<file path="config.mk">
export PLATFORM = asap7
export DESIGN_NAME = systolic_mm_engine
export DESIGN_NICKNAME = d
export VERILOG_FILES = /design/src/rtl/systolic_mm_engine.sv
export SDC_FILE = /design/constraint.sdc
export NUM_CORES = 2
export LEC_CHECK = 0
export ABC_AREA = 1
export BUFFER_PORTS_ARGS = -buffer_cell BUFx4_ASAP7_75t_R
export CAP_MARGIN = 40
export CORE_ASPECT_RATIO = 1.75
export CORE_MARGIN = 1
export CORE_UTILIZATION = 61
export CORNER = BC
export CTS_CLUSTER_DIAMETER = 8
export DETAILED_ROUTE_END_ITERATION = 8
export GPL_TIMING_DRIVEN = 0
export PLACE_DENSITY = 0.77
export SYNTH_ARGS = -nofsm -noshare
export SYNTH_HDL_FRONTEND = slang
export SYNTH_SLANG_ARGS = --single-unit
</file>
<file path="constraint.sdc">
# times in ps, capacitances in fF
create_clock -name clk -period 660 [get_ports clk]
set_input_delay 33 -clock clk [delete_from_list [all_inputs] [get_ports clk]]
set_output_delay 33 -clock clk [all_outputs]
set_load 1 [all_outputs]
</file>
<file path="src/rtl/systolic_mm_engine.sv">
// systolic_mm_engine: output-stationary R x C systolic D = A x B with run-time K and back-pressured row drain.
// Optional macro SYSMM_SAT_EN: saturating accumulators plus a sticky sat_flag output.
module systolic_mm_engine #(
    parameter int N  = 8,
    parameter int M  = 20,
    parameter int R  = 4,
    parameter int C  = 4,
    parameter int LW = 8
) (
    input  logic                             clk,
    input  logic                             rst,
    input  logic                             start,
    input  logic [LW-1:0]                    klen,
    input  logic                             in_valid,
    output logic                             in_ready,
    input  logic [R*N-1:0]                   a_col,
    input  logic [C*N-1:0]                   b_row,
    output logic                             out_valid,
    input  logic                             out_ready,
    output logic [C*M-1:0]                   out_data,
    output logic [(R>1?$clog2(R):1)-1:0]     out_row,
`ifdef SYSMM_SAT_EN
    output logic                             sat_flag,
`endif
    output logic                             busy,
    output logic                             done
);
    localparam int RW = R > 1 ? $clog2(R) : 1;
    localparam int FW = $clog2(R + C);
`ifdef SYSMM_SAT_EN
    localparam int SW = M + 1;
`else
    localparam int SW = M;
`endif

    typedef enum logic [1:0] {IDLE, LOAD, FLUSH, DRAIN} state_t;
    state_t state;
    logic [LW-1:0] klen_q, kcnt;
    logic [FW-1:0] fcnt;
    logic beat, acc_clr, acc_en;
    logic [N-1:0] a_bus [R][C+1];
    logic [N-1:0] b_bus [R+1][C];
    logic [M-1:0] acc_v [R][C];

    assign beat    = in_valid & in_ready;
    assign acc_clr = (state == IDLE) & start;
    assign acc_en  = (state == LOAD) | (state == FLUSH);
    assign done    = out_valid & out_ready & (out_row == RW'(R - 1));

    always_ff @(posedge clk) begin
        if (!rst) begin
            state     <= IDLE;
            in_ready  <= 1'b0;
            out_valid <= 1'b0;
            busy      <= 1'b0;
            out_row   <= '0;
            klen_q    <= '0;
            kcnt      <= '0;
            fcnt      <= '0;
        end else begin
            case (state)
                IDLE: if (start) begin
                    klen_q    <= klen;
                    kcnt      <= '0;
                    busy      <= 1'b1;
                    out_row   <= '0;
                    in_ready  <= klen != '0;
                    out_valid <= klen == '0;
                    state     <= klen != '0 ? LOAD : DRAIN;
                end
                LOAD: if (beat) begin
                    kcnt <= kcnt + LW'(1);
                    if (kcnt == klen_q - LW'(1)) begin
                        in_ready <= 1'b0;
                        fcnt     <= '0;
                        state    <= FLUSH;
                    end
                end
                FLUSH: begin
                    fcnt <= fcnt + FW'(1);
                    if (fcnt == FW'(R + C - 2)) begin
                        out_valid <= 1'b1;
                        state     <= DRAIN;
                    end
                end
                default: if (out_ready) begin
                    if (out_row == RW'(R - 1)) begin
                        out_valid <= 1'b0;
                        busy      <= 1'b0;
                        out_row   <= '0;
                        state     <= IDLE;
                    end else begin
                        out_row <= out_row + RW'(1);
                    end
                end
            endcase
        end
    end

    // Row i of A is delayed i cycles so that k-slices meet diagonally in the array.
    for (genvar i = 0; i < R; i++) begin : g_ask
        logic [N-1:0] a_in;
        assign a_in = beat ? a_col[i*N +: N] : '0;
        if (i == 0) begin : g_d
            assign a_bus[i][0] = a_in;
        end else begin : g_d
            logic [N-1:0] dl [i];
            always_ff @(posedge clk) begin
                for (int d = 0; d < i; d++) dl[d] <= !rst ? '0 : (d == 0 ? a_in : dl[d > 0 ? d - 1 : 0]);
            end
            assign a_bus[i][0] = dl[i-1];
        end
    end

    for (genvar j = 0; j < C; j++) begin : g_bsk
        logic [N-1:0] b_in;
        assign b_in = beat ? b_row[j*N +: N] : '0;
        if (j == 0) begin : g_d
            assign b_bus[0][j] = b_in;
        end else begin : g_d
            logic [N-1:0] dl [j];
            always_ff @(posedge clk) begin
                for (int d = 0; d < j; d++) dl[d] <= !rst ? '0 : (d == 0 ? b_in : dl[d > 0 ? d - 1 : 0]);
            end
            assign b_bus[0][j] = dl[j-1];
        end
        assign out_data[j*M +: M] = acc_v[out_row][j];
    end

`ifdef SYSMM_SAT_EN
    logic [R*C-1:0] ovf;
    always_ff @(posedge clk) begin
        sat_flag <= !rst ? 1'b0 : acc_clr ? 1'b0 : (sat_flag | (|ovf));
    end
`endif

    for (genvar i = 0; i < R; i++) begin : g_r
        for (genvar j = 0; j < C; j++) begin : g_c
            logic [N-1:0] a_q, b_q;
            logic [M-1:0] acc_q, nxt;
            logic [SW-1:0] sum;
            assign sum = SW'(acc_q) + SW'(a_bus[i][j]) * SW'(b_bus[i][j]);
`ifdef SYSMM_SAT_EN
            assign nxt = sum[M] ? '1 : sum[M-1:0];
            assign ovf[i*C+j] = acc_en & sum[M];
`else
            assign nxt = sum;
`endif
            always_ff @(posedge clk) begin
                if (!rst) begin
                    a_q   <= '0;
                    b_q   <= '0;
                    acc_q <= '0;
                end else begin
                    a_q   <= a_bus[i][j];
                    b_q   <= b_bus[i][j];
                    acc_q <= acc_clr ? '0 : acc_en ? nxt : acc_q;
                end
            end
            assign a_bus[i][j+1] = a_q;
            assign b_bus[i+1][j] = b_q;
            assign acc_v[i][j]   = acc_q;
        end
    end
endmodule

</file>
==> reports/qor.yml <==
cp.arrival_ps: 651
drive_gt1_frac: 0.293
final_cell_mix: "INVx1, NOR2x1, FAx1"
ys_warn_count: 3
hold_class: "primary input to register"
ant_nets: 0
finalCritPeriodShare: 0.889
routabilityCongestion: 0.654
drt-total-wl_mm: 24.2
synthCells: 7928
slew_violations: 0
power_mw: 8.22
max_slew_margin: 0.669
grt.busiest_layer: "M3"
min_to: "g_bsk[1].g_d.dl[0][6]$_SDFF_PN0_"
r2r-end: "g_r[0].g_c[0].acc_q[19]$_SDFFE_PP0P_"
avgSynthCellArea_um2: 0.117
cts_setup_buffers: 0
die-area_mm2: 0.00168
path_clk_slew_ps: 17
ctsHoldBuffers: 268
synth.yosys.seq_area_share: 0.200
ys_seq_elements: 634
overflow: 0
synth_cell_type_count: 46
clock-root-buffer: "BUFx16f"
die_w_um: 31.5
finalSetupTns_ps: 0
io_pins: 163
p_per_area_mw_per_mm2: 8200
grt_use_total: 0.173
numCtsBuffers: 42
wl_m4_mm: 2.46
port_buffers: 149
drv_cap: 0
grt_pass1_vias: 64100
finalCriticalPeriod_ps: 586
r2r-start: "in_ready$_SDFFE_PN0P_"
grt_max_degree: 28
fin_nets: 9223
drcViolationCount: 0
cts_max_level: 2
clockBufferDepth: 3
synth-xor-area-share: 0.135
wire_per_inst_um: 2.72
num-fill-cells: 7919
cp_max_fo: 10
r2r_slack_ps: 74
required_ps: 724
synth_fa_ha_area_frac: 0.172
synth_nets: 8762
dr.pass1.iters: 5
dp_hpwl_mm: 20.1
via_per_inst: 7.36
syn_area_um2: 926
p_leak_nw: 703
area_growth_pct: 8.26
antennaDiodeCount: 0
final_hold_viol_count: 0
crit_path_end_kind: "register"
m3_usage: 0.427
synth-simple-area-share: 0.234
grt_pass1_wl_mm: 35.7
crit_type: "register to register"
vdd_drop_max_mv: 5.13
grt_use_m4: 0.0282
cts_tree: "built"
outcome: "completed"
clock-sinks: 634
postSynth.asyncResetShare: 0
rr_worst_depth: 20
wl_m2_mm: 6.07
vias: 65500
fin_skew_ps: 10.4
row_count: 190
die_h_um: 53.5
m2_usage: 0.300
min-delay-start: "b_row[14]"
core_area_mm2: 0.00151
synth_compound_gate_area_share: 0.156
post_cts_resized: 0
start_kind: "register"
synthFlopType: "DFFHQNx1"
finalSetupViolations: 0
rsz0062_at_grt: "no"
min_path_cells: 5
max_freq_mhz: 1710
route.m3.wl_mm: 14.0
start_util: 0.615
synth_comb_area_leader: "simple AND/OR/NAND/NOR gates"
worstMarginPinSlew_ps: 106
final_common_cell: "INVx1"
drt_iter0_drc: 1466
clk_latency_ps: 76
## where the power goes
part,internal (mW),switching [mW],leakage (nW)
Sequential,1.96,0.315,104
Clock,0.969,0.705,24.8
Combinational,1.88,2.39,574
## cell families (layout without fill, tap and decap cells)
family	count (synthesis)	in the layout
and+or+nand+nor	2441	2441
buffers and inverters	1852	2345
xor gates and xnor gates	777	777
adders and majority gates	794	794
DFF	634	634
AOI/OAI and AO/OA	1430	1430
## metrics by stage
stage | worst slack (ps) | instance area [um2] | cells | util | hold WS, ps
2_1_floorplan | 147 | 926 | 7928 | - | 32.8
3_3_place_gp | 84.9 | 955 | 8553 | 0.634 | 32.9
3_5_place_dp | 80.8 | 955 | 8553 | 0.634 | 33.0
4_1_cts | 80.3 | 1000 | 8897 | 0.665 | 0.538
5_1_grt | 49.9 | 1000 | 8897 | 0.665 | 6.30
6_report | 73.5 | 1000 | 8897 | 0.665 | 8.39
## final cells by class
class | count | area, um2 | area share
plain buffers | 422 | 32.9 | 0.0328
clock buffers | 52 | 20.0 | 0.0199
clock inverters | 24 | 7.87 | 0.00785
inverters | 1430 | 63.1 | 0.0629
multi-input cells | 5442 | 645 | 0.644
flip-flops and latches | 634 | 185 | 0.184
well taps | 476 | 13.9 | 0.0138
repair buffers | 417 | 34.7 | 0.0347
## worst max path at each step
stage,slack (ps),cells past startpoint,end,from
after floorplan,147,23,g_r[0].g_c[1].acc_q[19]$_SDFFE_PP0P_,g_bsk[1].g_d.dl[0][1]$_SDFF_PN0_
final,74,20,g_r[0].g_c[0].acc_q[19]$_SDFFE_PP0P_,in_ready$_SDFFE_PN0P_
after global placement,85,20,g_r[0].g_c[0].acc_q[19]$_SDFFE_PP0P_,in_ready$_SDFFE_PN0P_
after global routing,50,20,g_r[0].g_c[0].acc_q[19]$_SDFFE_PP0P_,in_ready$_SDFFE_PN0P_
after detailed placement,81,20,g_r[0].g_c[0].acc_q[19]$_SDFFE_PP0P_,in_ready$_SDFFE_PN0P_
after CTS,80,20,g_r[0].g_c[0].acc_q[19]$_SDFFE_PP0P_,in_ready$_SDFFE_PN0P_
## metal layers
| layer | part of all wire | up-vias |
|---|---|---|
| M1 | - | 23300 |
| M2 | 0.25 | 37300 |
| M3 | 0.58 | 4084 |
| M4 | 0.10 | 699 |
| M5 | 0.064 | 29 |
| M6 | 0.0012 | 15 |
| M7 | 0.0042 | - |
## critical path, cell delays in order (launching register included)
cell and delay (ps):
DFFHQNx1 54, NOR2x2 21, BUFx2 31, BUFx2 31, BUFx2 29, AND3x1 28
FAx1 35, INVx1 15, FAx1 48, FAx1 56, FAx1 60, XOR2x2 39
AOI21x1 12, NAND2x1 13, OAI21x1 15, OAI21x1 17, AOI21x1 10, OAI21x1 12
NAND2x1 10, AND2x2 19, NOR2x1 7
## registers in the layout, summed over array words and instances (netlist names)
signal         flops
busy               1
g_ask.g_d.dl      48
g_bsk.g_d.dl      48
fcnt               3
state              2
in_ready           1
kcnt               8
out_row            2
g_r.g_c.acc_q    320
klen_q             8
g_r.g_c.b_q       96
out_valid          1
g_r.g_c.a_q       96
## cell usage after synthesis, types with 21 or more instances
| master | count | share of area |
|---|---|---|
| NOR2x1 | 1219 | 0.12 |
| AOI21x1 | 244 | 0.031 |
| FAx1 | 757 | 0.17 |
| OA21x2 | 286 | 0.032 |
| MAJx2 | 37 | 0.0052 |
| OA211x2 | 33 | 0.0042 |
| DFFHQNx1 | 634 | 0.20 |
| OAI21x1 | 78 | 0.0098 |
| AO32x1 | 61 | 0.0077 |
| INVx1 | 1417 | 0.067 |
| BUFx2 | 375 | 0.030 |
| OR2x2 | 61 | 0.0058 |
| XNOR2x2 | 126 | 0.022 |
| BUFx3 | 21 | 0.0020 |
| AND3x1 | 201 | 0.019 |
| NAND2x1 | 573 | 0.054 |
| AND2x2 | 317 | 0.030 |
| XOR2x2 | 644 | 0.11 |
| AO21x1 | 688 | 0.065 |
Note: power is estimated with default switching activity, not from simulation.
